File: src/rtl/fifo_rd_stream.sv
// Read-side drain for the async FIFO: pops words in the read clock domain and
// presents them on a valid/ready stream through a 2-entry elastic buffer.
module fifo_rd_stream #(
    parameter int DSIZE = 8
) (
    input  logic             rclk,
    input  logic             rrst_n,
    input  logic [DSIZE-1:0] rdata,
    input  logic             rempty,
    output logic             rinc,
    input  logic             rd_en,
    output logic [DSIZE-1:0] m_data,
    output logic             m_valid,
    input  logic             m_ready,
    output logic [1:0]       occ,
    output logic [15:0]      rd_cnt
);

    // Encoding doubles as the occupancy count, so occ is the state itself.
    typedef enum logic [1:0] {
        S_EMPTY = 2'd0,
        S_ONE   = 2'd1,
        S_TWO   = 2'd2
    } state_e;

    state_e           state_q;
    logic [DSIZE-1:0] head_q;
    logic [DSIZE-1:0] tail_q;
    logic [15:0]      rd_cnt_q;
    logic [15:0]      rd_cnt_d;
    logic             push;
    logic             pop;

    // Stream handshake: a word transfers on every rclk edge where m_valid and
    // m_ready are both high; m_valid never depends on m_ready, and m_data and
    // m_valid hold steady while m_valid=1 and m_ready=0.
    // The pop strobe only looks at our own state, never at m_ready.
    assign rinc     = rrst_n & rd_en & ~rempty & (state_q != S_TWO);
    assign push     = rinc;
    assign pop      = m_valid & m_ready;
    assign rd_cnt_d = rd_cnt_q + 16'd1;

    assign m_valid = (state_q != S_EMPTY);
    assign m_data  = head_q;
    assign occ     = state_q;
    assign rd_cnt  = rd_cnt_q;

    always_ff @(posedge rclk or negedge rrst_n) begin
        if (!rrst_n) begin
            state_q  <= S_EMPTY;
            head_q   <= '0;
            tail_q   <= '0;
            rd_cnt_q <= '0;
        end else begin
            if (pop) begin
                rd_cnt_q <= rd_cnt_d;
            end
            case (state_q)
                S_EMPTY: begin
                    if (push) begin
                        head_q  <= rdata;
                        state_q <= S_ONE;
                    end
                end
                S_ONE: begin
                    if (push && pop) begin
                        head_q <= rdata;
                    end else if (push) begin
                        tail_q  <= rdata;
                        state_q <= S_TWO;
                    end else if (pop) begin
                        state_q <= S_EMPTY;
                    end
                end
                S_TWO: begin
                    if (pop) begin
                        head_q  <= tail_q;
                        state_q <= S_ONE;
                    end
                end
                default: state_q <= S_EMPTY;
            endcase
        end
    end

endmodule

File: config.mk
export PLATFORM = asap7
export DESIGN_NAME = fifo_rd_stream
export DESIGN_NICKNAME = d
export VERILOG_FILES = /design/src/rtl/fifo_rd_stream.sv
export SDC_FILE = /design/constraint.sdc
export NUM_CORES = 1
export LEC_CHECK = 0
export BUFFER_PORTS_ARGS = -buffer_cell BUFx4_ASAP7_75t_R
export CAP_MARGIN = 10
export CORE_MARGIN = 1.5
export CORE_UTILIZATION = 50
export CORNER = WC
export CTS_CLUSTER_SIZE = 12
export DETAILED_ROUTE_END_ITERATION = 8
export PLACE_DENSITY = 0.77
export SLEW_MARGIN = 20
export SYNTH_ARGS = -nofsm -noshare
export SYNTH_HDL_FRONTEND = slang
export SYNTH_SLANG_ARGS = --single-unit
File: constraint.sdc
# times in ps, capacitances in fF
create_clock -name rclk -period 354 [get_ports rclk]
set_clock_uncertainty 5 [all_clocks]
set_input_delay 53.1 -clock rclk [delete_from_list [all_inputs] [get_ports rclk]]
set_output_delay 53.1 -clock rclk [all_outputs]
set_load 2 [all_outputs]
==> reports/metrics.yaml, run 1 <==
hpwlAfterDp_microns: 377
ys_seq_area_frac: 0.503
slew_headroom: 0.391
drc: 0
start_kind: "flop"
ioPinCount: 41
syn_inst: 182
finalHoldViolations: 0
clk_latency_ps: 74
hold_class: "input port to flop"
h-tree-depth: 2
synth_seq_cells: 34
die_area_sq_um: 103
crit_fanout: 7
fmaxAchievable_mhz: 2460
grt_pass1_vias: 1878
routabilityCongestion: 0.506
arrival_ps: 449
drt_iter0_markers: 37
grt_pass1_wl_microns: 839
finalCriticalPeriod_ps: 406
rsz0062_at_grt: "yes"
p_leak_uw: 0.427
die_x_microns: 10.2
fin_nets: 315
initial_utilization: 0.512
grt.total_usage: 0.0650
setup.worst_path.end_class: "flop"
clock_path_buffers: 2
dp_slack_ps: -47.4
required_ps: 396
ant_nets: 0
layout_commonest_cell: "BUFx4"
powerDensity_nw_per_um2: 9060
design_area_sq_um: 37.8
cap_violations: 0
violations: "negative setup slack"
cts_buffers: 5
worstSetupPathType: "flop to flop"
ys_warn_count: 1
drtPass1Iterations: 3
syn_avg_cell_area_sq_um: 0.141
areaGrowthSynthToFinish_pct: 47.6
post_drt_wl_per_cell_microns: 1.53
stdcell_count: 354
core_sq_um: 50.0
dp_cells: 326
cts_root_buf: "BUFx2"
die_y_microns: 10.2
status: "complete, but fails checks"
setup-violations-final: 30
final.setup.worst_slack_ps: -52.3
layout_common_cells: "BUFx4 (37), INVx1 (35), BUFx2 (35), DFFASRHQNx1 (34), TIEHIx1 (34)"
drive_gt1_frac: 0.450
slew_violations: 0
num_rows: 26
grt_max_degree: 30
synth_cell_type_count: 21
tightest_slew_ps: 195
port_buffers: 40
drt_wl_total_microns: 540
ir_drop_mv: 2.16
period_share: 1.15
post_dp_cell_area_sq_um: 34.3
cts_tree: "built"
gr-total-overflow: 0
routed-via-count: 2052
via_per_inst: 5.80
netlist_area_sq_um: 25.6
cts.clk_slew.worst_paths_ps: 45
insertedDiodeCount: 0
cts.sinks: 34
==> flip-flops by register name, indices dropped and copies added, names as in the netlist <==
name    cells
rd_cnt     16
m_data      8
tail_q      8
occ         2
==> cell families after synthesis <==
family	Yosys count	synth area share
and+or+nand+nor	54	0.192
DFF	34	0.503
buffers and inverters	46	0.0928
other	1	0.00171
AOI/OAI and AO/OA	35	0.133
xor gates and xnor gates	12	0.0774
==> what timing repair did <==
action / 4_1_cts / 5_1_grt
gates cloned: 2 / 0
hold buffers: 2 / 0
pin swaps: 8 / 3
gates resized for setup: 33 / 14
setup endpoints to repair: 33 / 34
setup buffers: 10 / 9
endpoints found under the hold margin: 5 / 0
==> area by class of cell <==
cell class              count  area, sq um
flip-flops and latches     34         12.9
fillers                   244         12.2
multi-input cells         101         10.9
repair buffers             89         8.85
inverters                  37         1.68
well taps                  52         1.52
tie cells                  34         1.49
clock buffers               7        0.510
==> per-layer routing <==
| layer | track usage | wire [microns] | vias to the layer above |
|---|---|---|---|
| M7 | 0 | 0 | - |
| M1 | - | - | 775 |
| M6 | 0 | 0 | 0 |
| M4 | 0.0240 | 65 | 28 |
| M5 | 0.0278 | 27 | 0 |
| M3 | 0.131 | 263 | 157 |
| M2 | 0.135 | 184 | 1092 |
==> critical path, cell delays in order, from the launching register on <==
cell         delay, ps
DFFASRHQNx1         96
BUFx3               37
INVx3               12
BUFx3               27
BUFx6f              25
OR5x1               74
BUFx6f              48
NAND2x2             19
OA21x2              35
==> report_power, final <==
| group | switching (uW) | total [uW] | internal (uW) |
|---|---|---|---|
| clock | 26.6 | 42.1 | 15.5 |
| sequential | 18.2 | 136 | 118 |
| combinational | 69.2 | 164 | 94.8 |
==> Yosys cell counts <==
| cell type | number | area (sq um) |
|---|---|---|
| OR4x1 | 6 | 0.612 |
| OR2x2 | 1 | 0.0875 |
| BUFx2 | 6 | 0.437 |
| NOR2x1 | 9 | 0.787 |
| BUFx6f | 1 | 0.146 |
| DFFASRHQNx1 | 34 | 12.9 |
| BUFx3 | 2 | 0.175 |
| OR3x1 | 5 | 0.437 |
| INVx1 | 37 | 1.62 |
| XNOR2x1 | 4 | 0.700 |
| AO32x1 | 1 | 0.117 |
| OA211x2 | 1 | 0.117 |
| OR5x1 | 4 | 0.467 |
| XNOR2x2 | 8 | 1.28 |
| AND3x1 | 12 | 1.05 |
| TIEHIx1 | 1 | 0.0437 |
| NAND2x1 | 10 | 0.875 |
| AO21x1 | 18 | 1.57 |
| OAI21x1 | 4 | 0.467 |
| OA21x2 | 11 | 1.12 |
| AND2x2 | 7 | 0.612 |
==> through the flow <==
stage          hold WS (ps)  power [uW]  utilization  TNS [ps]
2_1_floorplan          19.9         226            -      -305
3_3_place_gp           53.2         287        0.685      -439
3_5_place_dp           53.5         288        0.685      -506
4_1_cts                9.35         336        0.735      -651
5_1_grt                5.16         356        0.756     -1423
6_report               12.8         343        0.756     -1164
==> worst paths after layout <==
path                                   startpoint                endpoint  slack, ps  cells after the start
max                            occ[1]$_DFFE_PN0P_   tail_q[6]$_DFFE_PN0P_        -52                      8
min                                      rdata[7]   tail_q[7]$_DFFE_PN0P_         13                      2
max reg2reg                    occ[1]$_DFFE_PN0P_   tail_q[6]$_DFFE_PN0P_        -52                      8
min reg2reg                rd_cnt[15]$_DFFE_PN0P_  rd_cnt[15]$_DFFE_PN0P_         97                      2
max in group asynchronous                  rrst_n   m_data[1]$_DFFE_PN0P_        232                      3
min in group asynchronous                  rrst_n   rd_cnt[0]$_DFFE_PN0P_         20                      3
No activity file was read; power rests on OpenSTA's default activity.
==> run 2: changes to the inputs <==
Settings changed: REMOVE_ABC_BUFFERS set to 1.
==> reports/metrics.yaml, run 2 (same netlist as run 1, synthesis figures left out) <==
status: "complete, but fails checks"
violations: "negative setup slack"
cts_root_buf: "BUFx2"
ioPinCount: 41  # unchanged
cts.sinks: 34  # unchanged
crit_top_cell: "OR4x1"
dp_cells: 325  # -0.31%
largest_reg_flops: 16  # unchanged
routabilityCongestion: 0.504  # -0.43%
min_path_cells: 2  # unchanged
drt_wl_total_microns: 531  # -1.7%
p_leak_uw: 0.424  # -0.76%
layout_common_cells: "BUFx4 (37), INVx1 (34), DFFASRHQNx1 (34), TIEHIx1 (34), BUFx2 (26)"
fmaxAchievable_mhz: 2470  # +0.34%
crit_slowest_cell: "DFFASRHQNx1"
routed-via-count: 1993  # -2.9%
cts.clk_slew.worst_paths_ps: 50  # +5 ps
post_drt_wl_per_cell_microns: 1.52  # -0.26%
crit_fanout: 6  # -1
clock_path_buffers: 2  # unchanged
hpwlAfterDp_microns: 382  # +1.2%
grt_pass1_wl_microns: 861  # +2.6%
cts_tree: "built"
setup_tns_ps: -966  # +198 ps
powerDensity_nw_per_um2: 9310  # +2.8%
insertedDiodeCount: 0  # unchanged
wl_m4_microns: 63  # -3.1%
drtPass1Iterations: 3  # unchanged
hold_class: "input port to flop"
areaGrowthSynthToFinish_pct: 46.4
h-tree-depth: 2  # unchanged
die_x_microns: 10.2  # unchanged
setup.worst_path.end_class: "flop"
initial_utilization: 0.512  # unchanged
post_dp_cell_area_sq_um: 34.1  # -0.51%
ant_nets: 0  # unchanged
drt_iter0_markers: 25  # -32%
grt_pass1_vias: 1884  # +0.32%
core_sq_um: 50.0  # unchanged
worstPathCellList: "OR4x1 -> OR4x1 -> BUFx3 -> OR3x1 -> XNOR2x2"
gr-total-overflow: 0  # unchanged
max_stage_delay_ps: 102  # +6 ps
ir_drop_mv: 3.06  # +41%
grt_max_degree: 35  # +17%
final.setup.worst_slack_ps: -50.9  # +1.36 ps
drive_gt1_frac: 0.438  # -0.0126
utilization: 0.749  # -0.00641
grt.total_usage: 0.0663  # +0.00123
clk_latency_ps: 76  # +2 ps
cts_buffers: 5  # unchanged
r2r_end: "rd_cnt[10]$_DFFE_PN0P_"
routedLengthm2_microns: 178  # -3.3%
worstReg2RegStart: "rd_cnt[3]$_DFFE_PN0P_"
via_per_inst: 5.71  # -1.5%
hold_start: "rdata[4]"
port_buffers: 40  # unchanged
holdPathEnd: "tail_q[4]$_DFFE_PN0P_"
slew_violations: 0  # unchanged
layout_commonest_cell: "BUFx4"
design_area_sq_um: 37.5  # -0.85%
fin_nets: 310  # -1.6%
setup-violations-final: 31  # +3.3%
cap_violations: 0  # unchanged
stdcell_count: 349  # -1.4%
finalCriticalPeriod_ps: 405  # -1.36 ps
period_share: 1.14  # -0.00385
worstSetupPathType: "flop to flop"
regToRegSetupSlack_ps: -51  # about the same
finalPower_uw: 349  # +1.9%
rsz0062_at_grt: "yes"
die_y_microns: 10.2  # unchanged
m3WireLength_microns: 265  # +0.76%
slew_headroom: 0.508  # +0.117
die_area_sq_um: 103  # unchanged
num_rows: 26  # unchanged
start_kind: "flop"
arrival_ps: 450  # +2 ps
drc: 0  # unchanged
required_ps: 399  # +3 ps
reg2regPathDepth: 5  # -3
tightest_slew_ps: 157  # -37.4 ps
finalHoldViolations: 0  # unchanged
[run 2: changes by cell type in the layout (fill, tap and decap cells not counted), moves of 2 or more]
cell    change
NOR2x2      -2
BUFx6f      -3
BUFx2       -9
NOR2x1      +2
BUFx3       +4
[run 2: report_power, final]
group,switching [uW],total [uW],internal [uW]
logic,69.6,165,94.8
clock network,28.9,48.6,19.7
registers,17.9,136,118
total,116,349,232
[run 2: per-stage QoR]
stage               hold WS (ps)  setup WS, ps
detailed placement          97.6         -51.8
CTS                         9.15         -53.3
global route                4.69         -63.1
floorplan                   19.9          -105
finish                      11.3         -50.9
global placement            95.4         -43.4
[run 2: worst max path at each step]
stage / start / to / slack, ps / depth (start not counted)
2_1_floorplan: occ[0]$_DFFE_PN0P_ / rd_cnt[12]$_DFFE_PN0P_ / -105 / 4
3_3_place_gp: rd_cnt[4]$_DFFE_PN0P_ / rd_cnt[10]$_DFFE_PN0P_ / -43 / 5
3_5_place_dp: rd_cnt[3]$_DFFE_PN0P_ / rd_cnt[10]$_DFFE_PN0P_ / -52 / 5
4_1_cts: rd_cnt[1]$_DFFE_PN0P_ / rd_cnt[10]$_DFFE_PN0P_ / -53 / 5
5_1_grt: rd_cnt[3]$_DFFE_PN0P_ / rd_cnt[10]$_DFFE_PN0P_ / -63 / 5
6_report: rd_cnt[3]$_DFFE_PN0P_ / rd_cnt[10]$_DFFE_PN0P_ / -51 / 5
[run 2: timing repair]
item,4_1_cts,5_1_grt
hold buffers,0,0
setup endpoints to repair,33,37
setup buffers,8,11
pin swaps,9,9
resized for setup,28,19
cloned,2,0
[run 2: per-layer routing]
layer	vias to the layer above	track usage	share of wire
M7	-	0	0
M6	0	0	0
M5	0	0.0245	0.043
M4	27	0.0329	0.12
M3	140	0.136	0.50
M2	1060	0.130	0.34
M1	766	-	-
[run 2: cell type report]
cell class                      instances  area [sq um]
Sequential cell                        34          12.9
Fill cell                             260          12.5
Multi-Input combinational cell        101          10.8
Timing Repair Buffer                   84          8.51
Inverter                               37          1.71
Tap cell                               52          1.52
Tie cell                               34          1.49
Clock buffer                            6         0.539
Clock inverter                          1        0.0729
[run 2: critical path, delay by kind of cell, from the launching register on]
kind                   cells  cell delay (ps)
flip-flops                 1              102
XOR/XNOR                   1               44
AND/OR/NAND/NOR            3              186
buffers and inverters      1               43
==> run 3: changes to the inputs <==
Settings changed: CTS_BUF_LIST set to BUFx8_ASAP7_75t_R BUFx16f_ASAP7_75t_R, PLACE_DENSITY 0.77 to 0.76.
==> reports/metrics.yaml, run 3 (same netlist as run 1, synthesis figures left out) <==
ant_nets: 0  # unchanged
regToRegSetupSlack_ps: -52  # about the same
port_buffers: 40  # unchanged
layout_common_cells: "BUFx4 (38), INVx1 (35), DFFASRHQNx1 (34), TIEHIx1 (34), BUFx2 (20)"
critPathLaunch: "rd_cnt[4]$_DFFE_PN0P_"
period_share: 1.15  # +0.00340
grt_max_degree: 26  # -26%
drt_wl_total_microns: 521  # -1.9%
gr-total-overflow: 0  # unchanged
clock_path_buffers: 2  # unchanged
regArea_sq_um: 12.9  # unchanged
grt_pass1_vias: 1899  # +0.80%
die_y_microns: 10.2  # unchanged
hold_class: "input port to asynchronous set/reset pin"
start_kind: "flop"
crit_slowest_cell: "DFFASRHQNx1"
cts.sinks: 34  # unchanged
layout_commonest_cell: "BUFx4"
ioPinCount: 41  # unchanged
crit_fanout: 6  # unchanged
routabilityCongestion: 0.518  # +2.7%
setup.worst_path.end_class: "flop"
p_leak_uw: 0.427  # +0.87%
fmaxAchievable_mhz: 2460  # -0.30%
num_rows: 26  # unchanged
finalPower_uw: 377  # +7.9%
worstSetupPathType: "flop to flop"
status: "complete, but fails checks"
r2r_end: "rd_cnt[10]$_DFFE_PN0P_"
worst-path-buf-inv: 1  # unchanged
worstReg2RegStart: "rd_cnt[4]$_DFFE_PN0P_"
multiInputGateArea_sq_um: 10.9  # +1.6%
die_area_sq_um: 103  # unchanged
initial_utilization: 0.512  # unchanged
drtPass1Iterations: 3  # unchanged
cts_root_buf: "BUFx8"
routed-via-count: 2019  # +1.3%
h-tree-depth: 2  # unchanged
post_drt_wl_per_cell_microns: 1.50  # -1.3%
fin_nets: 307  # -0.97%
grt.total_usage: 0.0663  # +0.0000799
finalHoldViolations: 0  # unchanged
grt_pass1_wl_microns: 882  # +2.4%
finalCriticalPeriod_ps: 406  # +1.20 ps
crit_end: "rd_cnt[10]$_DFFE_PN0P_"
worstSetupPathDepth: 5  # unchanged
setup-violations-final: 30  # -3.2%
drive_gt1_frac: 0.441  # +0.00297
rsz0062_at_grt: "yes"
slew_headroom: 0.480  # -0.0276
die_x_microns: 10.2  # unchanged
ir_drop_mv: 2.98  # -2.7%
cap_violations: 0  # unchanged
drc: 0  # unchanged
dp_cells: 325  # unchanged
crit_top_cell: "OR4x1"
reg2regPathDepth: 5  # unchanged
areaGrowthSynthToFinish_pct: 47.7
cts_buffers: 5  # unchanged
hpwlAfterDp_microns: 375  # -1.8%
max_stage_delay_ps: 92  # -10 ps
via_per_inst: 5.82  # +1.9%
largest_reg_flops: 16  # unchanged
required_ps: 387  # -12 ps
cts_tree: "built"
final.setup.worst_slack_ps: -52.1  # -1.20 ps
n_fill_cell: 256  # -1.5%
arrival_ps: 439  # -11 ps
tightest_slew_ps: 166  # +8.83 ps
violations: "negative setup slack"
hold_buffers: 0  # unchanged
slew_violations: 0  # unchanged
worstPathCellList: "OR4x1 -> OR4x1 -> BUFx3 -> OR3x1 -> XNOR2x2"
drt_iter0_markers: 45  # +80%
cts.clk_slew.worst_paths_ps: 22  # -28 ps
powerDensity_nw_per_um2: 9960  # +7.0%
core_sq_um: 50.0  # unchanged
stdcell_count: 347  # -0.57%
clk_latency_ps: 66  # -10 ps
insertedDiodeCount: 0  # unchanged
cp_top_family: "simple AND/OR/NAND/NOR gates"
## run 3: cell types whose count changed in the layout (fill, tap and decap cells not counted)
cell,before,now
INVx3,2,1
INVx2,1,3
BUFx6f,13,11
BUFx8,1,6
INVx1,34,35
NOR2x2,0,3
BUFx4,37,38
INVx4,1,0
NOR2x1,9,6
BUFx2,26,20
BUFx3,12,11
## run 3: metal layers
| layer | track usage | up-vias | routed length (microns) |
|---|---|---|---|
| M4 | 0.0288 | 28 | 59 |
| M7 | 0 | - | 0 |
| M5 | 0.0203 | 0 | 23 |
| M6 | 0 | 0 | 0 |
| M3 | 0.132 | 137 | 262 |
| M2 | 0.143 | 1092 | 177 |
| M1 | - | 762 | - |
## run 3: how the worst min path moves through the flow
stage / start / end / slack, ps / cells after the start
after floorplan: rrst_n / m_data[0]$_DFFE_PN0P_ / 20 / 0
after global placement: rrst_n / tail_q[6]$_DFFE_PN0P_ / 92 / 2
after detailed placement: rrst_n / m_data[7]$_DFFE_PN0P_ / 93 / 2
after CTS: rrst_n / m_data[1]$_DFFE_PN0P_ / 19 / 2
after global routing: rrst_n / m_data[1]$_DFFE_PN0P_ / 20 / 2
final: rrst_n / m_data[1]$_DFFE_PN0P_ / 21 / 2
## run 3: final cells by class
type / instances / area share
Clock buffer: 6 / 0.0277
Clock inverter: 2 / 0.00270
Inverter: 37 / 0.0443
Multi-Input combinational cell: 101 / 0.289
Sequential cell: 34 / 0.341
Tap cell: 52 / 0.0401
Tie cell: 34 / 0.0393
Timing Repair Buffer: 81 / 0.216
## run 3: what timing repair did
item	4_1_cts	5_1_grt
gates cloned	1	1
resized for setup	18	21
setup endpoints to repair	30	32
endpoints found under the hold margin	0	0
pin swaps	9	9
setup buffers	7	5
## run 3: through the flow
step	instance area (sq um)	setup slack [ps]	hold slack (ps)	setup TNS, ps	util
after CTS	36.4	-51.6	19.4	-561	0.728
after global routing	37.8	-59.3	20.3	-1035	0.756
final	37.8	-52.1	20.6	-784	0.756
after global placement	34.1	-48.2	92.2	-510	0.682
after floorplan	26.3	-105	19.9	-1834	-
after detailed placement	34.1	-55.5	92.9	-599	0.682
## run 3: power breakdown
part	total (uW)	internal, uW	switching [uW]
sequential	137	119	18.2
clock	76.3	45.9	30.4
combinational	164	93.8	69.4
total	377	258	118
